==> config.mk <==
export PLATFORM = asap7
export DESIGN_NAME = universal_shift_reg
export DESIGN_NICKNAME = d
export VERILOG_FILES = /design/src/rtl/universal_shift_reg_pkg.sv /design/src/rtl/shift_frame_counter.sv /design/src/rtl/universal_shift_reg.sv
export SDC_FILE = /design/constraint.sdc
export NUM_CORES = 1
export LEC_CHECK = 0
export BUFFER_PORTS_ARGS = -buffer_cell BUFx2_ASAP7_75t_R
export CORE_UTILIZATION = 45
export CORNER = BC
export DETAILED_ROUTE_END_ITERATION = 8
export MAX_ROUTING_LAYER = M5
export PLACE_DENSITY = 0.72
export SYNTH_ARGS = -nofsm -noshare
export SYNTH_HDL_FRONTEND = slang
export SYNTH_SLANG_ARGS = --single-unit
==> constraint.sdc <==
# times in ps, capacitances in fF
create_clock -name Clk -period 440 [get_ports Clk]
set_input_delay 132 -clock Clk [delete_from_list [all_inputs] [get_ports Clk]]
set_output_delay 132 -clock Clk [all_outputs]
set_load 2 [all_outputs]
==> src/rtl/universal_shift_reg_pkg.sv <==
// -----------------------------------------------------------------------------
// universal_shift_reg_pkg
//   Shared definitions for the universal shift register and the blocks that
//   drive it: the MODE operation encodings and a helper that classifies a
//   mode as a shift event (the events the frame counter tracks).
// -----------------------------------------------------------------------------
package universal_shift_reg_pkg;

  // Operation select carried on the 3-bit MODE port. All eight codes are
  // defined, so no MODE value can produce X on the register.
  typedef enum logic [2:0] {
    MODE_HOLD  = 3'b000,
    MODE_SHL   = 3'b001,
    MODE_SHR   = 3'b010,
    MODE_ROL   = 3'b011,
    MODE_ROR   = 3'b100,
    MODE_ASR   = 3'b101,
    MODE_LOAD  = 3'b110,
    MODE_CLEAR = 3'b111
  } mode_e;

  // True for the five modes that move bits and therefore advance the frame
  // counter, whatever their direction.
  function automatic logic is_shift(mode_e mode);
    return (mode inside {MODE_SHL, MODE_SHR, MODE_ROL, MODE_ROR, MODE_ASR});
  endfunction

endpackage

==> src/rtl/shift_frame_counter.sv <==
// -----------------------------------------------------------------------------
// shift_frame_counter
//   Counts shift events within a WIDTH-shift frame and raises a one-cycle
//   registered pulse after the WIDTH-th shift of each frame.
//
// Ports
//   Clk        in   rising-edge clock
//   RST        in   synchronous active-high reset
//   EN         in   0 = hold the count and drop any pulse
//   step       in   a shift happens this cycle
//   clr        in   abort the current frame (LOAD/CLEAR); wins over step
//   CNT        out  shifts completed in the current frame, 0..WIDTH-1
//   FRAME_DONE out  1-cycle pulse in the cycle after the frame's last shift
// -----------------------------------------------------------------------------
module shift_frame_counter #(
  parameter int WIDTH = 8,
  parameter int CNT_W = 3
) (
  input  logic             Clk,
  input  logic             RST,
  input  logic             EN,
  input  logic             step,
  input  logic             clr,
  output logic [CNT_W-1:0] CNT,
  output logic             FRAME_DONE
);

  localparam logic [CNT_W-1:0] LAST = CNT_W'(WIDTH - 1);

  logic [CNT_W-1:0] cnt_q, cnt_d;
  logic             done_q, done_d;

  always_comb begin
    // NOTE: every signal written here gets a default first, so no path can
    // leave it unassigned and infer a latch.
    cnt_d  = cnt_q;
    done_d = 1'b0;
    if (EN) begin
      if (clr) begin
        // Aborting on the wrap cycle also swallows that frame's pulse.
        cnt_d = '0;
      end else if (step) begin
        if (cnt_q == LAST) begin
          cnt_d  = '0;
          done_d = 1'b1;
        end else begin
          cnt_d = cnt_q + CNT_W'(1);
        end
      end
    end
  end

  always_ff @(posedge Clk) begin
    // NOTE: state registers use non-blocking assignments so every flop samples
    // the pre-edge values regardless of statement order.
    if (RST) begin
      cnt_q  <= '0;
      done_q <= 1'b0;
    end else begin
      cnt_q  <= cnt_d;
      done_q <= done_d;
    end
  end

  assign CNT        = cnt_q;
  assign FRAME_DONE = done_q;

endmodule

==> src/rtl/universal_shift_reg.sv <==
// -----------------------------------------------------------------------------
// universal_shift_reg
//   Parametrised universal shift register: hold, logical/arithmetic/rotate
//   shifts in both directions, parallel load and clear, serial in/out at both
//   ends, plus a frame counter that flags every completed WIDTH-shift frame.
//
// Ports
//   Clk        in   rising-edge clock
//   RST        in   synchronous active-high reset (overrides EN/MODE)
//   EN         in   operation enable; 0 = hold everything
//   MODE       in   operation select (universal_shift_reg_pkg::mode_e)
//   SER_R      in   serial bit entering the LSB on SHL
//   SER_L      in   serial bit entering the MSB on SHR
//   D          in   parallel load data
//   Q          out  register contents
//   SO_MSB     out  Q[WIDTH-1], serial out for left shifts
//   SO_LSB     out  Q[0], serial out for right shifts
//   CNT        out  shifts completed in the current frame
//   FRAME_DONE out  1-cycle pulse after the WIDTH-th shift of a frame
// -----------------------------------------------------------------------------
module universal_shift_reg
  import universal_shift_reg_pkg::*;
#(
  parameter  int               WIDTH     = 8,
  parameter  logic [WIDTH-1:0] RESET_VAL = '0,
  localparam int               CNT_W     = (WIDTH <= 2) ? 1 : $clog2(WIDTH)
) (
  input  logic             Clk,
  input  logic             RST,
  input  logic             EN,
  input  logic [2:0]       MODE,
  input  logic             SER_R,
  input  logic             SER_L,
  input  logic [WIDTH-1:0] D,
  output logic [WIDTH-1:0] Q,
  output logic             SO_MSB,
  output logic             SO_LSB,
  output logic [CNT_W-1:0] CNT,
  output logic             FRAME_DONE
);

  mode_e            mode;
  logic [WIDTH-1:0] q_q, q_d;
  logic             step;
  logic             clr;

  assign mode = mode_e'(MODE);

  // Data path mode mux. step/clr are only raised while enabled, so the
  // counter sees exactly the shift and abort events the register performs.
  always_comb begin
    q_d  = q_q;
    step = 1'b0;
    clr  = 1'b0;
    if (EN) begin
      step = is_shift(mode);
      unique case (mode)
        MODE_HOLD:  q_d = q_q;
        MODE_SHL:   q_d = {q_q[WIDTH-2:0], SER_R};
        MODE_SHR:   q_d = {SER_L, q_q[WIDTH-1:1]};
        MODE_ROL:   q_d = {q_q[WIDTH-2:0], q_q[WIDTH-1]};
        MODE_ROR:   q_d = {q_q[0], q_q[WIDTH-1:1]};
        MODE_ASR:   q_d = {q_q[WIDTH-1], q_q[WIDTH-1:1]};
        MODE_LOAD: begin
          q_d = D;
          clr = 1'b1;
        end
        MODE_CLEAR: begin
          q_d = '0;
          clr = 1'b1;
        end
      endcase
    end
  end

  always_ff @(posedge Clk) begin
    if (RST) q_q <= RESET_VAL;
    else     q_q <= q_d;
  end

  shift_frame_counter #(
    .WIDTH (WIDTH),
    .CNT_W (CNT_W)
  ) u_frame_counter (
    .Clk        (Clk),
    .RST        (RST),
    .EN         (EN),
    .step       (step),
    .clr        (clr),
    .CNT        (CNT),
    .FRAME_DONE (FRAME_DONE)
  );

  assign Q      = q_q;
  assign SO_MSB = q_q[WIDTH-1];
  assign SO_LSB = q_q[0];

endmodule

==> key figures, run 1 <==
Run status
  • Status: completed

Timing
  • Finish-stage setup viols: 0
  • RSZ-0062 raised after global routing: false
  • Number of failing hold endpoints at the final stage: 0
  • Slew margin rel.: between 80% and 90%
  • Post-layout min period: 251 ps
  • Max Slew Vio Count: 0
  • Final critical-path share of the clock period: 57.1%
  • Skew final: 1.74 ps
  • Tightest Pin Transition: 52.6 ps
  • F_max: 3980 MHz
  • Sum Neg Setup Slack: 0 ps

Power and ir drop
  • Cell Pwr Density: 7050 mW/mm^2
  • Pleak: 8.24 nW
  • Max VDD drop: approximately 2.7 mV

Clock network
  • Clock buffer depth: 2
  • CTS root buf: BUFx2
  • Post-cts sizing count: 0
  • CTS H-tree depth: 1
  • Cts bufs inserted: 3
  • Worst-skew pair later-pin latency: a little over 30 ps
  • CTS tree: built
  • Sink Count: 12
  • Post-CTS setup buffer count: 0
  • Post-CTS Hold Fix Bufs: 0
  • Clock transition at path regs: 17 ps

Floorplan
  • Core Area: 26.6 sq um
  • Initial Utilization: 46.9%
  • Die width: approximately 7.3 microns
  • I/O pin count: 30
  • Site Rows: 19
  • DIE AREA: around 53 sq um
  • Die height: 7.26 microns

Synth
  • Post-Synthesis Cells: 97
  • Top cells by area, synth: DFFHQNx1 (28%), AOI221x1 (9.8%), OA211x2 (7.5%)
  • Primary FF master, synth: DFFHQNx1
  • Netlist Area Pre-Place: 12.5 sq um
  • Syn_nets: between 100 and 150
  • Yosys warns: 1
  • Top-count cell post-synth: INVx1
  • Syn_area_per_cell: 0.129 sq um
  • Synth area leader: DFFHQNx1
  • Top cell type's share of synthesized area: 28.1%
  • Post-synth cell types: 30
  • Count of state elements after synthesis: 12
  • FFs w/ async S/R, synth: 0%
  • Post-synthesis sequential area ratio: 28.1%
  • Commonest cells post-synth: INVx1 (15), DFFHQNx1 (12), OA211x2 (8), OR4x1 (8)

Route
  • TritonRoute pass-1 iters: 3
  • Vias: 1016
  • Routed wl M4: 25 microns
  • Wirelength per Cell: 1.53 microns
  • Drt via density: 6.35
  • Routed M3 length: 104 microns
  • DRT iter0 DRCs: 55
  • Wire length on M2: around 99 microns
  • DRC: 0
  • WL final: 244 microns
  • Antenna Nets Post-Route: 0

Placed design
  • RePlAce Congestion: 0.523
  • IO Port Bufs: 29
  • Hpwl dp: roughly 190 microns
  • Placed Area: ~15 sq um

Setup path
  • FF-to-FF Start: Q[1]
  • Max incr delay on CP: 52 ps
  • Crit path required time: 308 ps
  • Critical path launch point: u_frame_counter.CNT[0]
  • CP arrival: 119 ps
  • Crit-path cells: INVx1, BUFx2
  • FF-to-FF path depth: 4
  • Crit path max fanout: 6
  • CP max-delay cell: DFFHQNx1
  • RR Endpoint: Q[0]
  • Critical path class: flip-flop to primary output
  • Crit end category: primary output
  • R2R Setup Slk: 317 ps
  • Critical Path Start Type: flip-flop

GRT
  • GRT Residual Overflow: 0
  • First-pass GRT wire length: 404 microns
  • Number of global-route vias before repair: 953
  • GRT Overall Usage: 7.90%
  • Largest net degree at the start of global routing: 18

Worst hold path
  • Hold Startpoint: u_frame_counter.CNT[2]
  • Hold endpoint: u_frame_counter.CNT[2]
  • Hold crit path type: flip-flop to flip-flop
  • Hold Path Stages: 1

Final layout
  • Final core utilization: between 50% and 60%
  • Design area: 15.2 sq um
  • Fillers: 156
  • Share of cells above drive strength 1: 46.7%
  • Synth-to-layout area growth: 21.9%
  • Layout Nets: 139
  • N_diodes: 0

Run
  • Maxcap violations: 0
==> cell type report <==
cell class | instances | area [sq um] | area share (%)
multi-input combinational | 59 | 7.29 | 48.0
sequential | 12 | 3.50 | 23.0
timing repair buffer | 29 | 2.11 | 13.9
tap | 38 | 1.11 | 7.29
inverter | 18 | 0.846 | 5.57
clock buffer | 4 | 0.335 | 2.21
==> sequential cells by signal (all words and copies together) (netlist names) <==
| signal | flops |
|---|---|
| u_frame_counter.FRAME_DONE | 1 |
| Q | 8 |
| u_frame_counter.CNT | 3 |
==> metrics by stage <==
| step | std cells | hold slack (ps) | worst slack (ps) | power (mW) |
|---|---|---|---|---|
| 6_report | 160 | 37.6 | 189 | 0.107 |
| 5_1_grt | 160 | 39.3 | 184 | 0.110 |
| 4_1_cts | 160 | 37.7 | 188 | 0.108 |
| 3_5_place_dp | 156 | 37.2 | 182 | 0.0794 |
| 3_3_place_gp | 156 | 36.6 | 184 | 0.0791 |
| 2_1_floorplan | 97 | 35.7 | 203 | 0.0730 |
==> placed cells by master (no fill, tap or decap), types with 2 or more instances in the layout <==
cell | Yosys | final
OR5x1 | 2 | 2
NAND2x1 | 2 | 2
AOI22x1 | 6 | 6
INVx2 | 2 | 2
OR3x1 | 3 | 3
DFFHQNx1 | 12 | 12
OA211x2 | 8 | 8
BUFx2 | 3 | 32
OR2x2 | 2 | 2
AND2x2 | 3 | 3
OR4x1 | 8 | 8
AOI221x1 | 6 | 6
OAI21x1 | 4 | 4
OA21x2 | 2 | 2
INVx1 | 15 | 15
AO21x1 | 2 | 2
==> worst max-delay path: cells and delay by family (launching register included) <==
kind / cells / cell delay (ps)
flip-flops: 1 / 52
buffers and inverters: 2 / 36
==> how the worst max path moves through the flow <==
| stage | to | slack, ps | cells after the start |
|---|---|---|---|
| global route | CNT[0] | 184 | 2 |
| detailed placement | u_frame_counter.CNT[2] | 182 | 5 |
| global placement | u_frame_counter.CNT[2] | 184 | 5 |
| finish | CNT[0] | 189 | 2 |
| CTS | CNT[0] | 188 | 2 |
| floorplan | u_frame_counter.CNT[2] | 203 | 5 |
==> layer usage <==
layer / track usage [%] / part of all wire, %
M2: 14.5 / 41
M3: 10.1 / 43
M4: 2.03 / 10
M5: 3.41 / 5.7
M6: - / 0
M7: - / 0
==> power by group <==
part | switching [mW] | leakage (nW) | internal (mW) | total [mW]
sequential | 0.00321 | 1.95 | 0.0444 | 0.0476
clock | 0.0147 | 0.217 | 0.0146 | 0.0293
combinational | 0.0162 | 6.07 | 0.0140 | 0.0302
==> cells by family (layout without fill, tap and decap cells) <==
family	count (synthesis)	after routing	share of synthesized area, %
flops	12	12	28.1
compound gates	32	32	35.8
simple gates	26	26	21.4
buf+inv	26	51	13.5
xor+xnor	1	1	1.29
(Power assumes the default switching activity.)
==> run 2: changes to the inputs <==
--- a/config.mk
+++ b/config.mk
@@ -10,7 +10,7 @@
 export CORNER = BC
 export DETAILED_ROUTE_END_ITERATION = 8
 export MAX_ROUTING_LAYER = M5
-export PLACE_DENSITY = 0.72
+export PLACE_DENSITY = 0.75
 export SYNTH_ARGS = -nofsm -noshare
 export SYNTH_HDL_FRONTEND = slang
 export SYNTH_SLANG_ARGS = --single-unit
==> constraint.sdc (replaced) <==
# times in ps, capacitances in fF
create_clock -name Clk -period 210 [get_ports Clk]
set_input_delay 63 -clock Clk [delete_from_list [all_inputs] [get_ports Clk]]
set_output_delay 63 -clock Clk [all_outputs]
set_load 2 [all_outputs]
==> key figures, run 2 (synthesis gave the netlist of run 1 again) <==
Setup path
  • Crit path required time: 147 ps (was 308 ps)
  • Crit-path cells: INVx1, BUFx2 (unchanged)
  • CP arrival: 117 ps (was 119 ps)
  • Max incr delay on CP: 52 ps (about the same)
  • Crit end category: primary output (unchanged)
  • Critical path class: flip-flop to primary output (unchanged)
  • FF-to-FF Start: Q[1] (unchanged)
  • CP max-delay cell: DFFHQNx1 (unchanged)
  • RR Endpoint: Q[0] (unchanged)
  • R2R Setup Slk: 88 ps (was 317 ps)
  • Crit path max fanout: 6 (unchanged)
  • Critical Path Start Type: flip-flop (unchanged)
  • FF-to-FF path depth: 4 (unchanged)

Clock network
  • Clock transition at path regs: 15 ps (was 17 ps)
  • CTS tree: built (unchanged)
  • Post-CTS Hold Fix Bufs: 0 (unchanged)
  • CTS H-tree depth: 1 (unchanged)
  • CTS root buf: BUFx2 (unchanged)
  • Sink Count: 12 (unchanged)
  • Cts bufs inserted: 3 (unchanged)
  • Post-CTS setup buffer count: 0 (unchanged)
  • Post-cts sizing count: 0 (unchanged)
  • Clock buffer depth: 2 (unchanged)
  • Worst-skew pair later-pin latency: 30 ps (was 31 ps)

Final layout
  • Most frequent cells in the layout: BUFx2 (32), INVx1 (15), DFFHQNx1 (12) (unchanged)
  • Share of cells above drive strength 1: 46.3% (was 46.7%)
  • Final core utilization: 56.7% (was 57.1%)
  • Area occupied by multi-input gates: 7.29 sq um (unchanged)
  • Layout Nets: 139 (unchanged)
  • Fillers: 163 (was 156)
  • N_diodes: 0 (unchanged)
  • Max FFs per register: 8 (unchanged)
  • Synth-to-layout area growth: 20.9% (was 21.9%)
  • Most common cell after layout, fill and taps aside: BUFx2 (unchanged)
  • FF/Latch Area: 3.50 sq um (unchanged)

Worst hold path
  • Hold crit path type: flip-flop to flip-flop (unchanged)
  • Hold Startpoint: u_frame_counter.CNT[2] (unchanged)
  • Hold Path Stages: 1 (unchanged)
  • Hold endpoint: u_frame_counter.CNT[2] (unchanged)

Timing
  • Finish-stage setup viols: 0 (unchanged)
  • Final critical-path share of the clock period: 85.9%
  • Slew margin rel.: 83.4% (was 83.6%)
  • Sum Neg Setup Slack: 0 ps (unchanged)
  • Max Slew Vio Count: 0 (unchanged)
  • Number of failing hold endpoints at the final stage: 0 (unchanged)
  • Skew final: 1.50 ps (was 1.74 ps)
  • Tightest Pin Transition: 53.2 ps (was 52.6 ps)
  • F_max: 5550 MHz
  • Post-layout min period: 180 ps
  • RSZ-0062 raised after global routing: false (unchanged)
  • Fin worst setup slack: 29.7 ps (was 189 ps)

Power and ir drop
  • Pleak: 8.15 nW (was 8.24 nW)
  • Tot Pwr: 0.210 mW (was 0.107 mW)
  • Cell Pwr Density: 13900 mW/mm^2 (was 7050 mW/mm^2)
  • Max VDD drop: 5.91 mV (was 2.74 mV)

GRT
  • Number of global-route vias before repair: 910 (was 953)
  • Largest net degree at the start of global routing: 18 (unchanged)
  • GRT Overall Usage: 7.48% (was 7.90%)
  • GRT Residual Overflow: 0 (unchanged)
  • First-pass GRT wire length: 379 microns (was 404 microns)

Route
  • WL final: 240 microns (was 244 microns)
  • DRT iter0 DRCs: 7 (was 55)
  • DRC: 0 (unchanged)
  • Vias: 972 (was 1016)
  • Wirelength per Cell: 1.51 microns (was 1.53 microns)
  • Antenna Nets Post-Route: 0 (unchanged)
  • TritonRoute pass-1 iters: 3 (unchanged)
  • Drt via density: 6.11 (was 6.35)

Floorplan
  • Die width: 7.26 microns (unchanged)
  • Site Rows: 19 (unchanged)
  • Initial Utilization: 46.9% (unchanged)
  • Die height: 7.26 microns (unchanged)
  • I/O pin count: 30 (unchanged)
  • DIE AREA: 52.8 sq um (unchanged)
  • Core Area: 26.6 sq um (unchanged)

Placed design
  • Hpwl dp: 190 microns (was 192 microns)
  • IO Port Bufs: 29 (unchanged)
  • RePlAce Congestion: 0.515 (was 0.523)
  • Setup WS pre-CTS: 21.2 ps (was 182 ps)

Run status
  • Status: completed (unchanged)

Run
  • Maxcap violations: 0 (unchanged)
-- run 2: final cells by class --
class                   count  area share (%)
multi-input cells          59            48.4
well taps                  38            7.35
repair buffers             29            14.0
clock buffers               3            1.45
flip-flops and latches     12            23.2
inverters                  18            5.61
-- run 2: how the worst max path moves through the flow --
| stage | startpoint | endpoint | slack (ps) |
|---|---|---|---|
| 3_3_place_gp | MODE[2] | u_frame_counter.CNT[2] | 22 |
| 3_5_place_dp | MODE[2] | u_frame_counter.CNT[2] | 21 |
| 5_1_grt | u_frame_counter.CNT[0] | CNT[0] | 26 |
| 6_report | u_frame_counter.CNT[0] | CNT[0] | 30 |
| 4_1_cts | u_frame_counter.CNT[0] | CNT[0] | 29 |
| 2_1_floorplan | MODE[2] | u_frame_counter.CNT[2] | 42 |
-- run 2: worst max-delay path: cells and delay by family, from the launching register on --
family	cells	cell delay, ps
flops	1	52
buf+inv	2	36
-- run 2: routing by layer --
metal  vias to the layer above  part of all wire [%]  GRT usage [%]  wire length, microns
M1                         405                     -              -                     -
M2                         494                    40           13.0                    96
M3                          58                    44           10.0                   106
M4                          15                    10           2.19                    24
M5                           0                   5.4           3.07                    13
M6                           0                     0              -                     0
M7                           -                     0              -                     0
-- run 2: stage by stage --
stage                     instances  cell area (sq um)  hold slack, ps
after CTS                       159               15.1            38.7
after global placement          156               14.9            36.6
after detailed placement        156               14.9            38.1
after floorplan                  97               12.5            35.7
final                           159               15.1            38.6
after global routing            159               15.1            40.7
-- run 2: where the power goes --
group,switching (mW),internal (mW),total [mW]
clock network,0.0273,0.0193,0.0467
registers,0.00670,0.0932,0.0999
logic,0.0341,0.0293,0.0635
==> run 3: changes to the inputs <==
--- a/config.mk
+++ b/config.mk
@@ -11,6 +11,7 @@
 export DETAILED_ROUTE_END_ITERATION = 8
 export MAX_ROUTING_LAYER = M5
 export PLACE_DENSITY = 0.75
+export RECOVER_POWER = 25
 export SYNTH_ARGS = -nofsm -noshare
 export SYNTH_HDL_FRONTEND = slang
 export SYNTH_SLANG_ARGS = --single-unit
==> key figures, run 3 (synthesis gave the netlist of run 1 again) <==
Run status
  • Status: completed (unchanged)

Power and ir drop
  • Sw Ratio: 32.4% (was 32.5%)
  • Net Switching: 0.0677 mW (was 0.0682 mW)
  • Clk pwr share: 22.3% (was 22.2%)
  • Sequential Power Share: 47.8% (was 47.6%)
  • Max VDD drop: 5.90 mV (was 5.91 mV)
  • Pleak: 7.98 nW (was 8.15 nW)
  • Cell internal pwr: 0.141 mW (was 0.142 mW)
  • Tot Pwr: 0.209 mW (was 0.210 mW)
  • Combinational Power Share: 29.9% (was 30.2%)
  • Cell Pwr Density: 14000 mW/mm^2 (was 13900 mW/mm^2)

Timing
  • Slew margin rel.: 81.0% (was 83.4%)
  • RSZ-0062 raised after global routing: false (unchanged)
  • Number of failing hold endpoints at the final stage: 0 (unchanged)
  • F_max: 5550 MHz (about the same)
  • Final critical-path share of the clock period: 85.9% (about the same)
  • Max Slew Vio Count: 0 (unchanged)
  • Sum Neg Setup Slack: 0 ps (unchanged)
  • Fin worst setup slack: 29.7 ps (about the same)
  • Skew final: 1.50 ps (about the same)
  • Post-layout min period: 180 ps (about the same)
  • Finish-stage setup viols: 0 (unchanged)
  • Tightest Pin Transition: 60.8 ps (was 53.2 ps)

Setup path
  • Crit path max fanout: 6 (unchanged)
  • Crit-path cells: INVx1, BUFx2 (unchanged)
  • Critical Path Start Type: flip-flop (unchanged)
  • Crit path required time: 147 ps (about the same)
  • Max incr delay on CP: 52 ps (about the same)
  • Worst Path Buf+Inv: 2 (unchanged)
  • Crit end category: primary output (unchanged)
  • FF-to-FF Start: Q[1] (unchanged)
  • CP arrival: 117 ps (about the same)
  • RR Endpoint: Q[0] (unchanged)
  • CP max-delay cell: DFFHQNx1 (unchanged)
  • Family with the most delay on the worst path: flip-flops (unchanged)
  • Critical path class: flip-flop to primary output (unchanged)
  • R2R Setup Slk: 87 ps (was 88 ps)
  • FF-to-FF path depth: 4 (unchanged)

Placed design
  • IO Port Bufs: 29 (unchanged)
  • Setup WS pre-CTS: 21.2 ps (unchanged)
  • Hpwl dp: 190 microns (unchanged)
  • RePlAce Congestion: 0.515 (unchanged)

Clock network
  • Post-CTS Hold Fix Bufs: 0 (unchanged)
  • Post-CTS setup buffer count: 0 (unchanged)
  • CTS tree: built (unchanged)
  • Clock transition at path regs: 15 ps (about the same)
  • Post-cts sizing count: 0 (unchanged)
  • CTS H-tree depth: 1 (unchanged)
  • Sink Count: 12 (unchanged)
  • CTS root buf: BUFx2 (unchanged)
  • Clock buffer depth: 2 (unchanged)
  • Worst-skew pair later-pin latency: 30 ps (about the same)
  • Cts bufs inserted: 3 (unchanged)

Route
  • Routed wl M4: 24 microns (unchanged)
  • Drt via density: 6.09 (was 6.11)
  • Wirelength per Cell: 1.51 microns (unchanged)
  • WL final: 240 microns (unchanged)
  • Routed M3 length: 107 microns (was 106 microns)
  • DRT iter0 DRCs: 3 (was 7)
  • Wire length on M2: 96 microns (unchanged)
  • Vias: 969 (was 972)
  • DRC: 0 (unchanged)
  • Antenna Nets Post-Route: 0 (unchanged)
  • TritonRoute pass-1 iters: 3 (unchanged)

Floorplan
  • DIE AREA: 52.8 sq um (unchanged)
  • Initial Utilization: 46.9% (unchanged)
  • I/O pin count: 30 (unchanged)
  • Die width: 7.26 microns (unchanged)
  • Die height: 7.26 microns (unchanged)
  • Site Rows: 19 (unchanged)
  • Core Area: 26.6 sq um (unchanged)

Final layout
  • N_diodes: 0 (unchanged)
  • Share of cells above drive strength 1: 44.6% (was 46.3%)
  • Max FFs per register: 8 (unchanged)
  • Area occupied by multi-input gates: 7.17 sq um (was 7.29 sq um)
  • Most frequent cells in the layout: BUFx2 (32), INVx1 (16), DFFHQNx1 (12) (was BUFx2 (32), INVx1 (15), DFFHQNx1 (12))
  • Fillers: 163 (unchanged)
  • FF/Latch Area: 3.50 sq um (unchanged)
  • Synth-to-layout area growth: 19.9% (was 20.9%)
  • Layout Nets: 139 (unchanged)
  • Most common cell after layout, fill and taps aside: BUFx2 (unchanged)

Worst hold path
  • Hold Path Stages: 1 (unchanged)
  • Hold crit path type: flip-flop to flip-flop (unchanged)
  • Hold Startpoint: u_frame_counter.CNT[2] (unchanged)
  • Hold endpoint: u_frame_counter.CNT[2] (unchanged)

Run
  • Maxcap violations: 0 (unchanged)

GRT
  • Number of global-route vias before repair: 910 (unchanged)
  • GRT Overall Usage: 7.48% (unchanged)
  • GRT Residual Overflow: 0 (unchanged)
  • First-pass GRT wire length: 379 microns (unchanged)
  • Largest net degree at the start of global routing: 18 (unchanged)
run 3: layer usage:
layer	vias up	track usage [%]	share of wire, %
M3	54	10.0	45
M7	-	-	0
M6	0	-	0
M2	495	13.0	40
M1	405	-	-
M5	0	3.07	5.4
M4	15	2.19	10
run 3: metrics by stage:
step	instance area [sq um]	hold WS [ps]	util [%]	cells
CTS	15.1	38.7	56.7	159
floorplan	12.5	35.7	-	97
global route	14.9	40.7	56.2	159
finish	14.9	38.6	56.2	159
detailed placement	14.9	38.1	55.9	156
global placement	14.9	36.6	55.9	156
run 3: layout make-up:
class                           instances  area share, %
Inverter                               18           5.56
Tap cell                               38           7.41
Sequential cell                        12           23.4
Timing Repair Buffer                   29           14.1
Multi-Input combinational cell         59           48.0
Clock buffer                            3           1.46
run 3: power groups by stage:
stage	Sequential [mW]	Combinational, mW	Clock, mW
finish	0.0999	0.0625	0.0467
global route	0.100	0.0650	0.0487
CTS	0.0999	0.0638	0.0466
detailed placement	0.103	0.0636	0
global placement	0.103	0.0631	0
floorplan	0.102	0.0510	0
run 3: worst max path at each step:
stage	from	endpoint	slack [ps]	depth (start not counted)
4_1_cts	u_frame_counter.CNT[0]	CNT[0]	29	2
3_5_place_dp	MODE[2]	u_frame_counter.CNT[2]	21	5
6_report	u_frame_counter.CNT[0]	CNT[0]	30	2
2_1_floorplan	MODE[2]	u_frame_counter.CNT[2]	42	5
5_1_grt	u_frame_counter.CNT[0]	CNT[0]	26	2
3_3_place_gp	MODE[2]	u_frame_counter.CNT[2]	22	5
